This run uses the IHP SG13G2 PDK with a modified .lib file. The gates' delay, capacitance and power values were changed, so the results differ from those of the original IHP SG13G2. The other PDK files (.lef, .gds, wire RC) are unchanged.

===== config.mk =====
export PLATFORM = ihp-sg13g2
export DESIGN_NAME = control4mo
export DESIGN_NICKNAME = d
export VERILOG_FILES = /design/src/rtl/control4mo.sv
export SDC_FILE = /design/constraint.sdc
export NUM_CORES = 1
export LEC_CHECK = 0
export ABC_AREA = 1
export BUFFER_PORTS_ARGS = -buffer_cell sg13g2_buf_2
export CORE_ASPECT_RATIO = 0.7
export CORE_MARGIN = 20
export CORE_UTILIZATION = 35
export CTS_CLUSTER_DIAMETER = 30
export DETAILED_ROUTE_END_ITERATION = 8
export GPL_TIMING_DRIVEN = 0
export LIB_FILES = /design/modified/sg13g2_stdcell_typ_1p20V_25C.lib
export PLACE_DENSITY_LB_ADDON = 0.2
export SETUP_SLACK_MARGIN = 0.02
export SYNTH_ARGS = -nofsm -noshare
export SYNTH_HDL_FRONTEND = slang
export SYNTH_SLANG_ARGS = --single-unit

===== constraint.sdc =====
create_clock -name clk -period 1.9 [get_ports clk]
set_input_delay 0.19 -clock clk [delete_from_list [all_inputs] [get_ports clk]]
set_output_delay 0.19 -clock clk [all_outputs]
set_load 0.02 [all_outputs]

===== src/rtl/control4mo.sv =====
// control4mo: Memory Operation stage controller. Takes the MA->MO latch
// contents and runs loads/stores on a req/ack data-memory bus. While an access
// is in flight it stalls upstream. Afterwards it retires the instruction, with
// any load data, to write-back.
module control4mo #(
    parameter int           TIMEOUT  = 15,
    parameter logic [11:0]  ERR_DATA = 12'h000
) (
    input  logic        clk,
    input  logic        rst,
    input  logic        enable_in,
    input  logic [11:0] pc_in,
    input  logic [11:0] instr_in,
    input  logic [3:0]  instr_set_in,
    input  logic [1:0]  mem_op_in,
    input  logic [11:0] addr_in,
    input  logic [11:0] wdata_in,
    output logic        stall_out,
    output logic        mem_req,
    output logic        mem_we,
    output logic [11:0] mem_addr,
    output logic [11:0] mem_wdata,
    input  logic        mem_ack,
    input  logic [11:0] mem_rdata,
    output logic        enable_out,
    output logic [11:0] pc_out,
    output logic [11:0] instr_out,
    output logic [3:0]  instr_set_out,
    output logic [11:0] rdata_out,
    output logic        err_out
);

    typedef enum logic {IDLE, BUSY} state_t;

    // Last BUSY cycle index before the access is abandoned.
    localparam logic [3:0] LAST_CNT = 4'(TIMEOUT - 1);

    state_t      state_q, state_d;
    logic [3:0]  cnt_q, cnt_d;
    logic        req_q, req_d, we_q, we_d;
    logic [11:0] addr_q, addr_d, wdata_q, wdata_d;
    logic [11:0] pc_q, pc_d, instr_q, instr_d;
    logic [3:0]  iset_q, iset_d;
    logic        en_out_q, en_out_d, err_q, err_d;
    logic [11:0] pc_out_q, pc_out_d, instr_out_q, instr_out_d, rdata_q, rdata_d;
    logic [3:0]  iset_out_q, iset_out_d;
    logic        is_mem;

    // Only load (01) and store (10) touch memory; 11 is treated as none.
    assign is_mem = (mem_op_in == 2'b01) || (mem_op_in == 2'b10);

    // Next-state and datapath logic for the IDLE/BUSY controller.
    always_comb begin
        state_d     = state_q;
        cnt_d       = cnt_q;
        req_d       = req_q;
        we_d        = we_q;
        addr_d      = addr_q;
        wdata_d     = wdata_q;
        pc_d        = pc_q;
        instr_d     = instr_q;
        iset_d      = iset_q;
        en_out_d    = 1'b0;
        err_d       = 1'b0;
        pc_out_d    = pc_out_q;
        instr_out_d = instr_out_q;
        iset_out_d  = iset_out_q;
        rdata_d     = rdata_q;
        stall_out   = 1'b0;
        case (state_q)
            IDLE: begin
                if (enable_in) begin
                    if (is_mem) begin
                        stall_out = 1'b1;
                        req_d     = 1'b1;
                        we_d      = (mem_op_in == 2'b10);
                        addr_d    = addr_in;
                        wdata_d   = wdata_in;
                        pc_d      = pc_in;
                        instr_d   = instr_in;
                        iset_d    = instr_set_in;
                        cnt_d     = 4'd0;
                        state_d   = BUSY;
                    end else begin
                        en_out_d    = 1'b1;
                        pc_out_d    = pc_in;
                        instr_out_d = instr_in;
                        iset_out_d  = instr_set_in;
                        rdata_d     = 12'h000;
                    end
                end
            end
            BUSY: begin
                stall_out = 1'b1;
                // An ack in the final timeout cycle takes priority over the timeout.
                if (mem_ack || cnt_q == LAST_CNT) begin
                    req_d       = 1'b0;
                    we_d        = 1'b0;
                    en_out_d    = 1'b1;
                    err_d       = !mem_ack;
                    pc_out_d    = pc_q;
                    instr_out_d = instr_q;
                    iset_out_d  = iset_q;
                    if (!mem_ack)  rdata_d = ERR_DATA;
                    else if (we_q) rdata_d = 12'h000;
                    else           rdata_d = mem_rdata;
                    state_d     = IDLE;
                end else begin
                    cnt_d = cnt_q + 4'd1;
                end
            end
            default: state_d = IDLE;
        endcase
    end

    // State and output registers; a synchronous reset clears everything, including an in-flight request.
    always_ff @(posedge clk) begin
        if (rst) begin
            state_q     <= IDLE;
            cnt_q       <= '0;
            req_q       <= 1'b0;
            we_q        <= 1'b0;
            addr_q      <= '0;
            wdata_q     <= '0;
            pc_q        <= '0;
            instr_q     <= '0;
            iset_q      <= '0;
            en_out_q    <= 1'b0;
            err_q       <= 1'b0;
            pc_out_q    <= '0;
            instr_out_q <= '0;
            iset_out_q  <= '0;
            rdata_q     <= '0;
        end else begin
            state_q     <= state_d;
            cnt_q       <= cnt_d;
            req_q       <= req_d;
            we_q        <= we_d;
            addr_q      <= addr_d;
            wdata_q     <= wdata_d;
            pc_q        <= pc_d;
            instr_q     <= instr_d;
            iset_q      <= iset_d;
            en_out_q    <= en_out_d;
            err_q       <= err_d;
            pc_out_q    <= pc_out_d;
            instr_out_q <= instr_out_d;
            iset_out_q  <= iset_out_d;
            rdata_q     <= rdata_d;
        end
    end

    assign mem_req       = req_q;
    assign mem_we        = we_q;
    assign mem_addr      = addr_q;
    assign mem_wdata     = wdata_q;
    assign enable_out    = en_out_q;
    assign err_out       = err_q;
    assign pc_out        = pc_out_q;
    assign instr_out     = instr_out_q;
    assign instr_set_out = iset_out_q;
    assign rdata_out     = rdata_q;

endmodule


===== ihp-sg13g2_excerpts/config.mk =====
# Excerpt of ihp-sg13g2/config.mk
# A value set with ?= is a default, which the design's own settings replace.
export DONT_USE_CELLS += \
sg13g2_lgcp_1 \
sg13g2_sighold \
sg13g2_slgcp_1 \
sg13g2_dfrbp_2
export IO_PLACER_V ?= Metal2
export IO_PLACER_H ?= Metal3
export CORE_MARGIN ?= 17.5
export PLACE_DENSITY ?= 0.65
export MIN_ROUTING_LAYER    ?= Metal2
export MAX_ROUTING_LAYER    ?= Metal5

===== ihp-sg13g2_excerpts/tech.lef =====
# Excerpt of ihp-sg13g2/lef/sg13g2_tech.lef
LAYER Metal2
  TYPE ROUTING ;
  DIRECTION VERTICAL ;
  PITCH 0.48 ;
  WIDTH 0.20 ;
END Metal2
LAYER Metal3
  TYPE ROUTING ;
  DIRECTION HORIZONTAL ;
  PITCH 0.42 ;
  WIDTH 0.20 ;
END Metal3
LAYER Metal4
  TYPE ROUTING ;
  DIRECTION VERTICAL ;
  PITCH 0.48 ;
  WIDTH 0.20 ;
END Metal4
LAYER Metal5
  TYPE ROUTING ;
  DIRECTION HORIZONTAL ;
  PITCH 0.42 ;
  WIDTH 0.20 ;
END Metal5
# Excerpt of ihp-sg13g2/lef/sg13g2_stdcell.lef
SITE CoreSite
  CLASS CORE ;
  SIZE 0.48 BY 3.78 ;
END CoreSite

===== ihp-sg13g2_excerpts/setRC.tcl =====
# Excerpt of ihp-sg13g2/setRC.tcl
# Resistance in kohm and capacitance in pF, per um of wire. Final timing uses extracted values instead.
set_layer_rc -layer Metal2 -resistance 2.53519E-03 -capacitance 1.69121E-04
set_layer_rc -layer Metal3 -resistance 1.54329E-03 -capacitance 1.82832E-04
set_layer_rc -layer Metal4 -resistance 6.31424E-04 -capacitance 1.66454E-04
set_layer_rc -layer Metal5 -resistance 6.84051E-04 -capacitance 8.57431E-05
set_wire_rc -signal -resistance 2.07259E-03 -capacitance 1.73072E-04
set_wire_rc -clock -resistance 2.48603E-03 -capacitance 1.44812E-04

===== ihp-sg13g2_excerpts/modified/cells.lib =====
/* modified .lib: these are not the original PDK's values */
/* Excerpt of the modified library that the flow read. Cells: for some kinds of gate, the type with
   the most total area after synthesis (run 1). It also covers part of the worst setup path after
   synthesis (run 1). Some of that path's arcs have their delay table, with only the index points
   near the path's slews and loads. Further tables are examples, with their first few index points
   only. Other cells, attributes and tables are omitted. */
/* /design/modified/sg13g2_stdcell_typ_1p20V_25C.lib (modified) */
library (sg13g2_stdcell_typ_1p20V_25C) {
  delay_model : table_lookup;
  capacitive_load_unit (1,pf);
  leakage_power_unit : "1pW";
  time_unit : "1ns";
  voltage_unit : "1V";
  nom_voltage : 1.2;
  power_lut_template (POWER_7x7ds1) {
    variable_1 : input_transition_time;
    variable_2 : total_output_net_capacitance;
  }
  lu_table_template (TIMING_DELAY_7x7ds1) {
    variable_1 : input_net_transition;
    variable_2 : total_output_net_capacitance;
  }
  power_lut_template (passive_POWER_7x1ds1) {
    variable_1 : input_transition_time;
  }
  cell (sg13g2_a21oi_1) {
    area : 9.072;
    cell_leakage_power : 219.796;
    pin (Y) {
      direction : "output";
      function : "!((A1*A2)+B1)";
      max_capacitance : 0.3;
      timing () {
        related_pin : "A1";
        timing_sense : negative_unate;
        timing_type : combinational;
        cell_rise (TIMING_DELAY_7x7ds1) {
          index_1 ("0.0186, 0.0966, 0.174");
          index_2 ("0.001, 0.0234");
          values ( \
            "0.0492557, 0.187638", \
            "0.0762802, 0.22172", \
            "0.0910734, 0.250375" \
          );
        }
      }
    }
    pin (A1) {
      direction : "input";
      capacitance : 0.0036167;
    }
    pin (A2) {
      direction : "input";
      capacitance : 0.00365939;
    }
    pin (B1) {
      direction : "input";
      capacitance : 0.00345395;
    }
  }
  cell (sg13g2_buf_8) {
    area : 23.5872;
    cell_leakage_power : 1142.94;
    pin (X) {
      direction : "output";
      function : "A";
      max_capacitance : 2.4;
      timing () {
        related_pin : "A";
        timing_sense : positive_unate;
        timing_type : combinational;
        cell_rise (TIMING_DELAY_7x7ds1) {
          index_1 ("0.0186, 0.0966");
          index_2 ("0.001, 0.1872");
          values ( \
            "0.0575465, 0.132572", \
            "0.0964889, 0.172726" \
          );
        }
      }
    }
    pin (A) {
      direction : "input";
      capacitance : 0.010022;
    }
  }
  cell (sg13g2_dfrbpq_1) {
    area : 48.9888;
    cell_leakage_power : 704.512;
    pin (Q) {
      direction : "output";
      function : "IQ";
      max_capacitance : 0.3;
      timing () {
        related_pin : "CLK";
        timing_sense : non_unate;
        timing_type : rising_edge;
        cell_rise (TIMING_DELAY_7x7ds1) {
          index_1 ("0.0186, 0.0966");
          index_2 ("0.001, 0.0234");
          values ( \
            "0.153186, 0.217125", \
            "0.190005, 0.254508" \
          );
        }
      }
    }
    pin (CLK) {
      direction : "input";
      capacitance : 0.00407143;
      internal_power () {
        rise_power (passive_POWER_7x1ds1) {
          index_1 ("0.0186, 0.0966");
          values ( \
            "0.0124829, 0.0120464" \
          );
        }
      }
    }
    pin (D) {
      direction : "input";
      capacitance : 0.00208684;
    }
    pin (RESET_B) {
      direction : "input";
      capacitance : 0.00747739;
    }
    ff (IQ,IQN) {
      clear : "RESET_B'";
      clocked_on : "CLK";
      next_state : "D";
    }
  }
  cell (sg13g2_inv_1) {
    area : 5.4432;
    cell_leakage_power : 80.0141;
    pin (Y) {
      direction : "output";
      function : "!(A)";
      max_capacitance : 0.3;
    }
    pin (A) {
      direction : "input";
      capacitance : 0.00378503;
    }
  }
  cell (sg13g2_inv_2) {
    area : 7.2576;
    pin (Y) {
      direction : "output";
      function : "!(A)";
      max_capacitance : 0.6;
      timing () {
        related_pin : "A";
        timing_sense : negative_unate;
        timing_type : combinational;
        cell_fall (TIMING_DELAY_7x7ds1) {
          index_1 ("0.0186, 0.0966");
          index_2 ("0.001, 0.0468");
          values ( \
            "0.0150534, 0.0623502", \
            "0.0297697, 0.102007" \
          );
        }
      }
    }
    pin (A) {
      direction : "input";
      capacitance : 0.00749084;
    }
  }
  cell (sg13g2_nand2_1) {
    area : 7.2576;
    cell_leakage_power : 95.8698;
    pin (Y) {
      direction : "output";
      function : "!(A*B)";
      max_capacitance : 0.3;
      timing () {
        related_pin : "A";
        timing_sense : negative_unate;
        timing_type : combinational;
        cell_fall (TIMING_DELAY_7x7ds1) {
          index_1 ("0.0966, 0.174");
          index_2 ("0.001, 0.0234, 0.039");
          values ( \
            "0.0365225, 0.114263, 0.158822", \
            "0.0453832, 0.138827, 0.186431" \
          );
        }
      }
      internal_power () {
        related_pin : "B";
        rise_power (POWER_7x7ds1) {
          index_1 ("0.0186, 0.0966, 0.174");
          index_2 ("0.001, 0.0234, 0.039");
          values ( \
            "0.00186061, 0.00200133, 0.00197779", \
            "0.0017151, 0.00187149, 0.00187645", \
            "0.00182606, 0.00181267, 0.00184806" \
          );
        }
      }
    }
    pin (A) {
      direction : "input";
      capacitance : 0.00375171;
    }
    pin (B) {
      direction : "input";
      capacitance : 0.00387156;
    }
  }
  cell (sg13g2_nor2_1) {
    area : 7.2576;
    cell_leakage_power : 123.556;
    pin (Y) {
      direction : "output";
      function : "!(A+B)";
      max_capacitance : 0.3;
      timing () {
        related_pin : "B";
        timing_sense : negative_unate;
        timing_type : combinational;
        cell_fall (TIMING_DELAY_7x7ds1) {
          index_1 ("0.0186, 0.0966, 0.174");
          index_2 ("0.001, 0.0234");
          values ( \
            "0.016454, 0.0553055", \
            "0.0323974, 0.0898357", \
            "0.0409077, 0.115618" \
          );
        }
      }
      internal_power () {
        related_pin : "B";
        rise_power (POWER_7x7ds1) {
          index_1 ("0.0186, 0.0966, 0.174");
          index_2 ("0.001, 0.0234");
          values ( \
            "0.00165321, 0.00196243", \
            "0.00159147, 0.00177497", \
            "0.00170552, 0.0017586" \
          );
        }
      }
    }
    pin (A) {
      direction : "input";
      capacitance : 0.00383126;
    }
    pin (B) {
      direction : "input";
      capacitance : 0.00367802;
    }
  }
  cell (sg13g2_tiehi) {
    area : 7.2576;
    cell_leakage_power : 80.7119;
    pin (L_HI) {
      direction : "output";
      function : "1";
    }
  }
  cell (sg13g2_xnor2_1) {
    area : 14.5152;
    cell_leakage_power : 391.482;
    pin (Y) {
      direction : "output";
      function : "!(A^B)";
      max_capacitance : 0.3;
      timing () {
        related_pin : "A";
        timing_sense : non_unate;
        timing_type : combinational;
        cell_rise (TIMING_DELAY_7x7ds1) {
          index_1 ("0.0186, 0.0966, 0.174");
          index_2 ("0.001, 0.0234");
          values ( \
            "0.041885, 0.14354", \
            "0.0630921, 0.168309", \
            "0.0762663, 0.189703" \
          );
        }
      }
    }
    pin (A) {
      direction : "input";
      capacitance : 0.00787051;
    }
    pin (B) {
      direction : "input";
      capacitance : 0.00712363;
    }
  }
}

(results with the modified .lib)
* After elaboration in Yosys (flattened, before gate mapping)
Index checks and enable logic that the tools add are counted.
** Storage, ports and cells
- RAM bits :: 0
- ROM bits :: 0
- Logic and storage cells :: 72
- Bits in latches :: 0
- Memories kept :: 0
- Flip-flop bits (word level) :: 101
** Operators by class
- Equality and inequality tests :: 8
- Shift operators :: 0
- $add $sub $neg :: 1
- Multiplexer cells :: 38
- Multiply operators :: 0
- Reduce and logical (&&, ||, !) cells :: 8
- Bitwise gates (word level) :: 2
- Order comparisons :: 0
- Div/mod/pow operators :: 0
** Operators by type and width (number)
- $mux 12 :: 11
- $pmux 12 s2 :: 3
- $mux 4 :: 6
- $pmux 4 s2 :: 2
- $reduce_and 3->1 :: 4
- $mux 1 :: 11
- $pmux 1 s2 :: 5
- $ne 2x2->1 const B :: 4
- $add 4x1->4 const B :: 1
- $eq 4x4->1 const B :: 1
- $reduce_or 3->1 :: 1
- $eq 2x1->1 const B :: 1
- $eq 2x2->1 const B :: 1
- $logic_or 1x1->1 :: 2
- $ne 2x1->1 const B :: 1
- $not 1->1 :: 2
- $logic_not 1->1 :: 1

* Longest topological paths before layout
Gate-level depths: netlist (run 1).
- Word-level depth :: 5
- Mapped depth :: 10

* Worst setup path before layout (run 1)
No wires, ideal clock.
- Kind :: reg-to-reg
- Start :: register state_q
- End :: register cnt_q[3]
- Data arrival time :: 0.801 ns
- Path buffers :: 2
- Stages on the path, launching flop included :: 10
- Period minus slack after synthesis :: 0.919 ns
- Path slack :: 0.981 ns
- Library setup time :: 0.119 ns
- Cells stage by stage :: dfrbpq_1 -> buf_8 -> inv_2 -> nand2b_1 -> buf_4 -> nor2b_1 -> nand2_1 -> nor2_1 -> nor2_1 -> nor2_1
** Between the ends
- Longest elaborated chain between the ends :: 3
- Elaborated cells between the ends (all ways) :: 6
- Classes of those cells :: eq/ne: 3; mux: 1; bitwise: 1; reduce/logical: 1
** Ends and longest elaborated chain
- from (decl) :: RTL line 38 : state_t state_q, state_d;
- from (signal assigned) :: RTL line 135 : state_q <= state_d;
- $not 1->1 (no line)
- $ne 2x2->1 (no line)
- $reduce_and 3->1 (no line)
- to (signal assigned) :: RTL line 136 : cnt_q <= cnt_d;
- to (decl) :: RTL line 39 : logic [3:0] cnt_q, cnt_d;
Parallel ways exist; a longest one is shown, timed or not.
A chain may end at the register's enable or synchronous reset.

* Worst setup path after layout (run 1)
- Start :: register state_q
- End :: output port stall_out
** Between the ends
- Longest elaborated chain between the ends :: 2
** Ends and longest elaborated chain
- $not 1->1 (no line)
- $pmux 1 s2 (*) :: RTL line 70 : case (state_q)
- to (decl) :: RTL line 18 : output logic stall_out,
Every way passes the cells marked *; elsewhere a longest branch is shown, timed or not.

* Cells and area after synthesis (run 1), for the excerpt's cell types
** Instances and area
- dfrbpq_1 :: number 101, total area 4947.9 um^2
- nor2_1 :: number 162, total area 1175.7 um^2
- nand2_1 :: number 75, total area 544.3 um^2
- a21oi_1 :: number 28, total area 254.0 um^2
- buf_8 :: number 10, total area 235.9 um^2
- inv_1 :: number 5, total area 27.2 um^2
- inv_2 :: number 2, total area 14.5 um^2
- xnor2_1 :: number 1, total area 14.5 um^2
- tiehi :: number 1, total area 7.3 um^2
- types not in the excerpt (10) :: number 211, total area 1926.9 um^2
- all cells :: number 596, total area 9148.2 um^2

* Slew, load and delay along the worst setup path after synthesis (run 1)
No wires, ideal clock.
** Launch
- Kind :: reg-to-reg
- Launch clock arrival :: 0.0000 ns
** Arc by arc
- dfrbpq_1 :: arc CLK->Q, edges rise->rise, input slew 0.0000 ns, fanout 1, load 0.0102 pF, arc delay 0.1706 ns
- buf_8 :: arc A->X, edges rise->rise, input slew 0.0514 ns, fanout 10, load 0.0354 pF, arc delay 0.0878 ns
- inv_2 :: arc A->Y, edges rise->fall, input slew 0.0333 ns, fanout 3, load 0.0112 pF, arc delay 0.0294 ns
- nand2b_1 :: arc B->Y, edges fall->rise, input slew 0.0222 ns, fanout 1, load 0.0045 pF, arc delay 0.0259 ns
- buf_4 :: arc A->X, edges rise->rise, input slew 0.0230 ns, fanout 7, load 0.0271 pF, arc delay 0.0974 ns
- nor2b_1 :: arc B_N->Y, edges rise->rise, input slew 0.0454 ns, fanout 2, load 0.0238 pF, arc delay 0.1629 ns
- nand2_1 :: arc A->Y, edges rise->fall, input slew 0.1582 ns, fanout 5, load 0.0179 pF, arc delay 0.1118 ns
- nor2_1 :: arc B->Y, edges fall->rise, input slew 0.0907 ns, fanout 1, load 0.0038 pF, arc delay 0.0558 ns
- nor2_1 :: arc B->Y, edges rise->fall, input slew 0.0475 ns, fanout 1, load 0.0036 pF, arc delay 0.0276 ns
- nor2_1 :: arc B->Y, edges fall->rise, input slew 0.0199 ns, fanout 1, load 0.0021 pF, arc delay 0.0316 ns
** End of the path
- Data arrival time :: 0.8008 ns
- Required time :: 1.7814 ns
- Path slack :: 0.9805 ns

(results with the modified .lib)
==> reports/results.tsv, run 1 <==
metric	value	unit
Worst Hold Path Cells	3	
Area after DPL	11400	µm²
most common cell after layout, fill and taps aside	nor2_1	
post-synthesis instance total	596	
Min Clock Period, post-route	1.44	ns
Yosys warning count	1	
nets	970	
H-tree depth	4	
final period utilization	0.760	
gr ovfl total	0	
TritonCTS clock tree	done	
Metal4 Wirelength	79	µm
cts bufs inserted	17	
critical path fanouts, max	8	
Die Span Y	175	µm
Layout Skew	0.00476	ns
Worst Hold Launch	addr_in[8]	
Max Clock Freq	0.692	GHz
post-CTS sizing	0	
most frequent cells in the layout	162 x nor2_1, 148 x buf_2, 101 x dfrbpq_1, 101 x tiehi, 75 x nand2_1	
Tightest Pin Transition	0.290	ns
wl on Metal2	11400	µm
I/O pin cnt	139	
Cell Rows	35	
Final setup viols	0	
Post-Route WL	21900	µm
drt initial violations	109	
failing checks	fanout limit	
initial core utilization	0.358	
area grow syn2layout	36.1	%
layout cell share with drive strength beyond 1	0.218	
clock tree buffer depth	2	
crit start category	register	
reg2reg setup slack	0.48	ns
CORE AREA	25500	µm²
synth unique cells	19	
Clock Sinks	101	
Clk pin slew, worst setup/hold paths	0.03	ns
routability cong.	0.528	
root buffer cell	buf_8	
first-pass GRT wire length	33400	µm
worst hold path endpoint	mem_addr[8]	
Avg Cell Area, Syn	15.3	µm²
Worst R2R End	instr_out[9]	
vias in the first global route	4922	
WS Path Type	register to primary output	
#FFs+latches synth	101	
Routed Antenna Nets	0	
max cap viols	0	
Worst Hold Class	input pin to register	
wire length on Metal3	10500	µm
Worst Path Required	1.71	ns
final hold vios	0	
die area	40900	µm²
cts hold-fix bufs	8	
Vias	4427	
Final Cell Area	12400	µm²
Slew Limit Fails	0	
largest net degree at the start of global routing	17	
Die X	233	µm
top routing layer in use	Metal4	
pwr/cell area	498	nW/µm²
Max VDD drop	12.2	mV
RSZ-0062 raised after global routing	no	
Post-CTS Setup Repair Bufs	0	
DRC viols	0	
pins over their fanout limit	1	
vias per cell	4.87	
Reg-to-Reg Start	state_q	
crit path capture type	primary output	
HPWL Detailed	17800	µm
IO Port Bufs	137	
status	finished, violations left	
reg2reg path depth	10	
CP arrival	1.25	ns
initial antenna violation count	0	
post-synthesis sequential area ratio	0.541	
first drt pass iteration count	6	
ant diodes	0	
mapped cell area	9150	µm²
Lkg Pwr	1240	nW
Clk Latency, worst-skew pair	0.34	ns
TAP cells	0	
relative slew slack	0.884	
wire length per cell	24.1	µm
Total GRT Usage	0.0728	
setup_tns	0	ns
## final cells by class
type                       count  area [µm²]
tie                          101         733
inverter                       8        52.6
multi-input combinational    443        3600
clock buffer                  28         909
fill                        1580       13100
timing repair buffer         185        1660
buffer                        43         539
sequential                   101        4950
## how the worst max path moves through the flow
stage,start,to,slack [ns],cells after the start
CTS,state_q,stall_out,0.40,7
finish,state_q,stall_out,0.46,7
detailed placement,state_q,instr_set_out[0],0.46,10
global route,state_q,instr_out[0],0.33,10
floorplan,state_q,cnt_q[3],0.98,9
global placement,rst,mem_addr[3],0.85,4
## power breakdown
group,internal (W),total (W),switching (W)
Combinational,0.000245,0.000704,0.000459
Sequential,0.00349,0.00355,0.0000594
Clock,0.00112,0.00194,0.000819
Total,0.00486,0.00620,0.00134
## per-stage QoR
stage	hold slack [ns]	total power (W)	utilization	setup WS, ns	std cells
after detailed placement	0.269	0.00429	0.447	0.464	873
after floorplan	0.243	0.00402	-	0.981	696
final	0.0189	0.00620	0.488	0.456	909
after global routing	0.00137	0.00640	0.488	0.330	909
after global placement	0.266	0.00426	0.435	0.847	833
after CTS	0.000277	0.00625	0.488	0.397	909
## flip-flops by register name, summed over array words and instances, names as in the netlist
signal         count
cnt_q              4
enable_out         1
err_out            1
instr_out         12
instr_q           12
instr_set_out      4
iset_q             4
mem_addr          12
mem_req            1
mem_wdata         12
mem_we             1
pc_out            12
pc_q              12
rdata_out         12
state_q            1
## cells in the mapped netlist (all sizes together)
| library cell | number | area (µm²) |
|---|---|---|
| dfrbpq | 101 | 4950 |
| buf | 43 | 539 |
| nor2 | 162 | 1180 |
| inv | 8 | 52.6 |
| nor2b | 72 | 657 |
| nand2b | 4 | 36.3 |
| a21oi | 28 | 254 |
| nand3 | 45 | 408 |
| nor3 | 54 | 490 |
| tiehi | 1 | 7.26 |
| xnor2 | 1 | 14.5 |
| nand2 | 77 | 566 |
## layer usage
layer | vias to the layer above | GRT usage
Metal2 | 1912 | 0.169
Metal1 | 2497 | -
Metal4 | 0 | 0
Metal5 | - | 0
Metal3 | 18 | 0.127
## cells by family after synthesis
family	Yosys count	share of synthesized area
compound gates	28	0.0278
flops	101	0.541
other cells	1	0.000793
simple gates	414	0.364
buf+inv	51	0.0647
xor+xnor	1	0.00159
## critical path, stage by stage (launching register included)
cell      delay [ns]
dfrbpq_1        0.19
buf_8           0.08
buf_1           0.19
inv_2           0.07
nand2b_1        0.03
buf_4           0.12
nor2b_1         0.11
buf_2           0.12
No activity file was read; power rests on OpenSTA's default activity.
==> inputs of run 2 (changes only) <==
clock period = 1.5 ns   (was 1.9 ns; I/O delays follow)
(results with the modified .lib)
==> reports/results.tsv, run 2 (same netlist as run 1, synthesis figures left out) <==
metric	value	unit	change
Die Span Y	175	µm	unchanged
final worst setup slack	0.153	ns	-0.303 ns
Power, Total	0.00791	W	+28%
most common cell after layout, fill and taps aside	nor2_1		
vias per cell	4.84		-0.61%
reg2reg setup slack	0.15	ns	-0.33 ns
area grow syn2layout	44.1	%	
Final setup viols	0		unchanged
CP max-delay cell	buf_1		
worst hold path endpoint	rdata_out[6]		
largest net degree at the start of global routing	17		unchanged
status	finished, violations left		
Vias	4618		+4.3%
cts bufs inserted	17		unchanged
clock tree buffer depth	2		unchanged
Place WS	0.0642	ns	-0.400 ns
Non-Filler Instances	954		+5.0%
die area	40900	µm²	unchanged
final period utilization	0.898		
Clk Latency, worst-skew pair	0.33	ns	about the same
Post-CTS Setup Repair Bufs	0		unchanged
initial antenna violation count	0		unchanged
nets	1015		+4.6%
HPWL Detailed	17800	µm	unchanged
pins over their fanout limit	1		unchanged
TritonCTS clock tree	done		
IO Port Bufs	137		unchanged
DRC viols	0		unchanged
crit start category	register		
H-tree depth	4		unchanged
reg2reg path depth	12		+2
dpl cells	873		unchanged
routability cong.	0.528		unchanged
first-pass GRT wire length	34600	µm	+3.5%
gr ovfl total	0		unchanged
drt initial violations	113		+3.7%
critical path fanouts, max	8		unchanged
ant diodes	0		unchanged
Cell Rows	35		unchanged
Reg-to-Reg Start	state_q		
WS Path Type	register to register		
Clk pin slew, worst setup/hold paths	0.03	ns	about the same
Total GRT Usage	0.0749		+0.00203
Lkg Pwr	1200	nW	-2.9%
crit path capture type	register		
Slew Limit Fails	0		unchanged
vias in the first global route	5119		+4.0%
max cap viols	0		unchanged
Max VDD drop	15.5	mV	+27%
root buffer cell	buf_8		
layout cell share with drive strength beyond 1	0.209		-0.00923
Clock Sinks	101		unchanged
Worst Hold Class	input pin to register		
wire length per cell	23.6	µm	-2.2%
critical path's top delay family	buffers and inverters		
CP cell instances	buf_8 -> buf_2 -> inv_2 -> nand2_1 -> inv_1 -> nand2_1 -> buf_4 -> inv_4 -> buf_8 -> buf_1 -> nor2_1 -> nor3_1		
Min Clock Period, post-route	1.35	ns	
Tightest Pin Transition	0.291	ns	+0.00103 ns
Worst path max stage delay	0.20	ns	about the same
Worst R2R End	iset_q[3]		
Routed Antenna Nets	0		unchanged
Filler cells	1525		-3.5%
initial core utilization	0.358		unchanged
Layout Skew	0.00505	ns	+0.000291 ns
Post-Route WL	22500	µm	+2.6%
first drt pass iteration count	4		-2
Worst Hold Launch	mem_rdata[6]		
Post-Route Utilization	0.516		+0.0289
CP arrival	1.55	ns	+0.30 ns
Worst Path Required	1.71	ns	about the same
failing checks	fanout limit		
I/O pin cnt	139		unchanged
CORE AREA	25500	µm²	unchanged
pwr/cell area	600	nW/µm²	+21%
Die X	233	µm	unchanged
Max Clock Freq	0.742	GHz	
final hold vios	0		unchanged
relative slew slack	0.884		about the same
TAP cells	0		unchanged
RSZ-0062 raised after global routing	no		
Buf/Inv on CP	8		+3
most frequent cells in the layout	162 x nor2_1, 149 x buf_2, 101 x dfrbpq_1, 101 x tiehi, 75 x nand2_1		
setup_tns	0	ns	unchanged
Worst Hold Path Cells	5		+2
==> run 2: layer usage <==
layer,routed length (µm),global-route usage,vias up
Metal2,11800,0.177,2000
Metal3,10500,0.127,30
Metal4,117,0,0
Metal1,-,-,2588
Metal5,0,0,-
==> run 2: worst reg2reg max path, stage delays in order, from the launching register on <==
cell	delay (ns)
dfrbpq_1	0.18
buf_8	0.08
buf_2	0.13
inv_2	0.05
nand2_1	0.05
inv_1	0.04
nand2_1	0.04
buf_4	0.12
inv_4	0.10
buf_8	0.10
buf_1	0.20
nor2_1	0.06
nor3_1	0.07
==> run 2: metrics by stage <==
stage / hold slack [ns] / instance area (µm²)
floorplan: 0.203 / 9870
global placement: 0.266 / 11100
detailed placement: 0.269 / 11400
CTS: 0.0120 / 13200
global route: 0.0155 / 13200
finish: 0.0373 / 13200
==> run 2: how the worst max path moves through the flow <==
stage	cells past startpoint	to	start
global placement	8	instr_set_out[0]	state_q
finish	12	iset_q[3]	state_q
CTS	10	rdata_out[0]	state_q
floorplan	9	cnt_q[3]	state_q
detailed placement	10	instr_set_out[0]	state_q
global route	12	mem_addr[2]	state_q
==> run 2: final cells by class <==
cell class / instances / area (µm²) / area share
Sequential cell: 101 / 4950 / 0.375
Multi-Input combinational cell: 443 / 3600 / 0.273
Timing Repair Buffer: 230 / 2400 / 0.182
Clock buffer: 28 / 909 / 0.0690
Tie cell: 101 / 733 / 0.0556
Buffer: 43 / 539 / 0.0409
Inverter: 8 / 52.6 / 0.00399
==> run 2: power breakdown <==
group | total (W) | internal [W] | switching (W)
Combinational | 0.000956 | 0.000358 | 0.000597
Sequential | 0.00450 | 0.00442 | 0.0000757
Clock | 0.00246 | 0.00142 | 0.00103
Total | 0.00791 | 0.00620 | 0.00171
==> run 2: timing repair <==
action / 4_1_cts / 5_1_grt
resized for setup: 0 / 1
setup endpoints to repair: 0 / 74
hold buffers: 53 / 0
endpoints found under the hold margin: 53 / 0
==> inputs of run 3 (changes only) <==
--- a/config.mk
+++ b/config.mk
@@ -9,5 +9,7 @@
 export BUFFER_PORTS_ARGS = -buffer_cell sg13g2_buf_2
+export CELL_PAD_IN_SITES_DETAIL_PLACEMENT = 1
+export CELL_PAD_IN_SITES_GLOBAL_PLACEMENT = 2
 export CORE_ASPECT_RATIO = 0.7
 export CORE_MARGIN = 20
-export CORE_UTILIZATION = 35
+export CORE_UTILIZATION = 34
 export CTS_CLUSTER_DIAMETER = 30
==> constraint.sdc (replaced) <==
create_clock -name clk -period 1.5 [get_ports clk]
set_input_delay 0.3 -clock clk [delete_from_list [all_inputs] [get_ports clk]]
set_output_delay 0.3 -clock clk [all_outputs]
set_load 0.02 [all_outputs]
(results with the modified .lib)
==> reports/results.tsv, run 3 (same netlist as run 1, synthesis figures left out) <==
metric	value	unit	change
gr ovfl total	0		unchanged
sequential power share	0.572		+0.004
routability cong.	0.514		-2.6%
crit path capture type	primary output		
critical path fanouts, max	8		unchanged
Max Clock Freq	0.740	GHz	-0.36%
Tightest Pin Transition	0.259	ns	-0.0325 ns
crit start category	register		
Filler cells	1879		+23%
switching power	0.00171	W	about the same
largest net degree at the start of global routing	17		unchanged
vias per cell	5.03		+3.9%
failing checks	fanout limit		
CP max-delay cell	dfrbpq_1		
Layout Skew	0.00567	ns	+0.000620 ns
RSZ-0062 raised after global routing	no		
Vias	4538		-1.7%
Power, Total	0.00786	W	-0.61%
Die X	236	µm	+1.2%
initial antenna violation count	0		unchanged
area grow syn2layout	35.2	%	
Post-Route Utilization	0.477		-0.0391
vias in the first global route	5059		-1.2%
HPWL Detailed	19200	µm	+7.9%
pwr/cell area	636	nW/µm²	+6.0%
CP cell instances	buf_8 -> buf_8 -> inv_2 -> nand2b_1 -> buf_8 -> nor2b_2 -> buf_8		
ant diodes	0		unchanged
relative slew slack	0.897		+0.0130
first-pass GRT wire length	36200	µm	+4.5%
Metal4 Wirelength	236	µm	+100%
nets	963		-5.1%
Switching Fraction	0.217		+0.00142
setup_tns	0	ns	unchanged
Non-Filler Instances	902		-5.5%
TAP cells	0		unchanged
Clk Latency, worst-skew pair	0.33	ns	about the same
Post-Route WL	23300	µm	+3.6%
CORE AREA	25900	µm²	+1.5%
H-tree depth	4		unchanged
most common cell after layout, fill and taps aside	nor2_1		
Min Clock Period, post-route	1.35	ns	+0.00492 ns
Total GRT Usage	0.0765		+0.00164
hold slack	0.0967	ns	+0.0594 ns
final period utilization	0.901		+0.00328
clock network power share	0.312		about the same
combinational power share	0.115		-0.006
Lkg Pwr	1170	nW	-3.0%
WS Path Type	register to primary output		
first drt pass iteration count	4		unchanged
TritonCTS clock tree	done		
IO Port Bufs	137		unchanged
wl on Metal2	13100	µm	+10%
most frequent cells in the layout	162 x nor2_1, 147 x buf_2, 101 x dfrbpq_1, 101 x tiehi, 75 x nand2_1		
Worst Hold Class	input pin to register		
status	finished, violations left		
Worst Path Required	1.20	ns	-0.51 ns
Max VDD drop	10.2	mV	-34%
DRC viols	0		unchanged
layout cell share with drive strength beyond 1	0.222		+0.0131
Cell Rows	35		unchanged
pins over their fanout limit	1		unchanged
final hold vios	0		unchanged
max cap viols	0		unchanged
root buffer cell	buf_8		
Routed Antenna Nets	0		unchanged
Final setup viols	0		unchanged
I/O pin cnt	139		unchanged
wire length per cell	25.9	µm	+9.6%
Buf/Inv on CP	5		-3
drt initial violations	125		+11%
wire length on Metal3	10000	µm	-4.9%
clock tree buffer depth	2		unchanged
Clock Sinks	101		unchanged
die area	41800	µm²	+2.3%
Int Pwr	0.00615	W	-0.79%
initial core utilization	0.353		-0.00527
Slew Limit Fails	0		unchanged
dpl cells	873		unchanged
Clk pin slew, worst setup/hold paths	0.03	ns	about the same
critical path's top delay family	buffers and inverters		
Most Frequent Cell on Critical Path	buf_8		
Die Span Y	177	µm	+1.1%
cts bufs inserted	17		unchanged
CP arrival	1.05	ns	-0.50 ns
Worst path max stage delay	0.19	ns	about the same
## run 3: changes by cell type in the layout (fill, tap and decap cells not counted)
cell	previous run	this run
buf_1	55	56
buf_2	149	147
buf_4	17	16
buf_8	11	14
dlygate4sd3_1	53	0
nor2b_1	71	70
nor2b_2	1	2
## run 3: repair_timing
item                                    in CTS  in global routing
setup buffers                                1                  0
endpoints found under the setup margin       1                  1
cloned                                       0                  0
gates resized for setup                      4                  2
hold buffers                                 0                  0
## run 3: stage by stage
step           setup slack, ns  instance area (µm²)
2_1_floorplan            0.557                 9870
3_5_place_dp          -0.00538                11400
6_report                 0.148                12400
4_1_cts                 0.0246                12300
5_1_grt                 0.0629                12400
3_3_place_gp             0.336                11100
## run 3: power by group through the flow
stage	clock network, W	logic (W)	registers, W
5_1_grt	0.00261	0.00103	0.00451
6_report	0.00246	0.000908	0.00450
3_3_place_gp	0	0.000855	0.00454
3_5_place_dp	0	0.000909	0.00454
2_1_floorplan	0	0.000479	0.00461
4_1_cts	0.00251	0.000918	0.00450
## run 3: cell type report
class	count	area, µm²	area share
inverter	8	52.6	0.00425
clock buffer	28	909	0.0735
timing repair buffer	178	1570	0.127
buffer	43	548	0.0443
multi-input combinational	443	3610	0.292
tie	101	733	0.0593
sequential	101	4950	0.400
## run 3: metal layers
layer | GRT usage | vias up | share of wire
Metal4 | 0 | 0 | 0.010
Metal1 | - | 2482 | -
Metal5 | 0 | - | 0
Metal2 | 0.193 | 2022 | 0.56
Metal3 | 0.121 | 34 | 0.43
## run 3: worst paths after layout
kind	slack, ns	end	cells past startpoint	start
min reg2reg	0.27	instr_out[6]	2	instr_out[6]
max reg2reg	0.20	pc_out[3]	10	state_q
max	0.15	stall_out	7	state_q
min	0.1	err_out	2	mem_ack
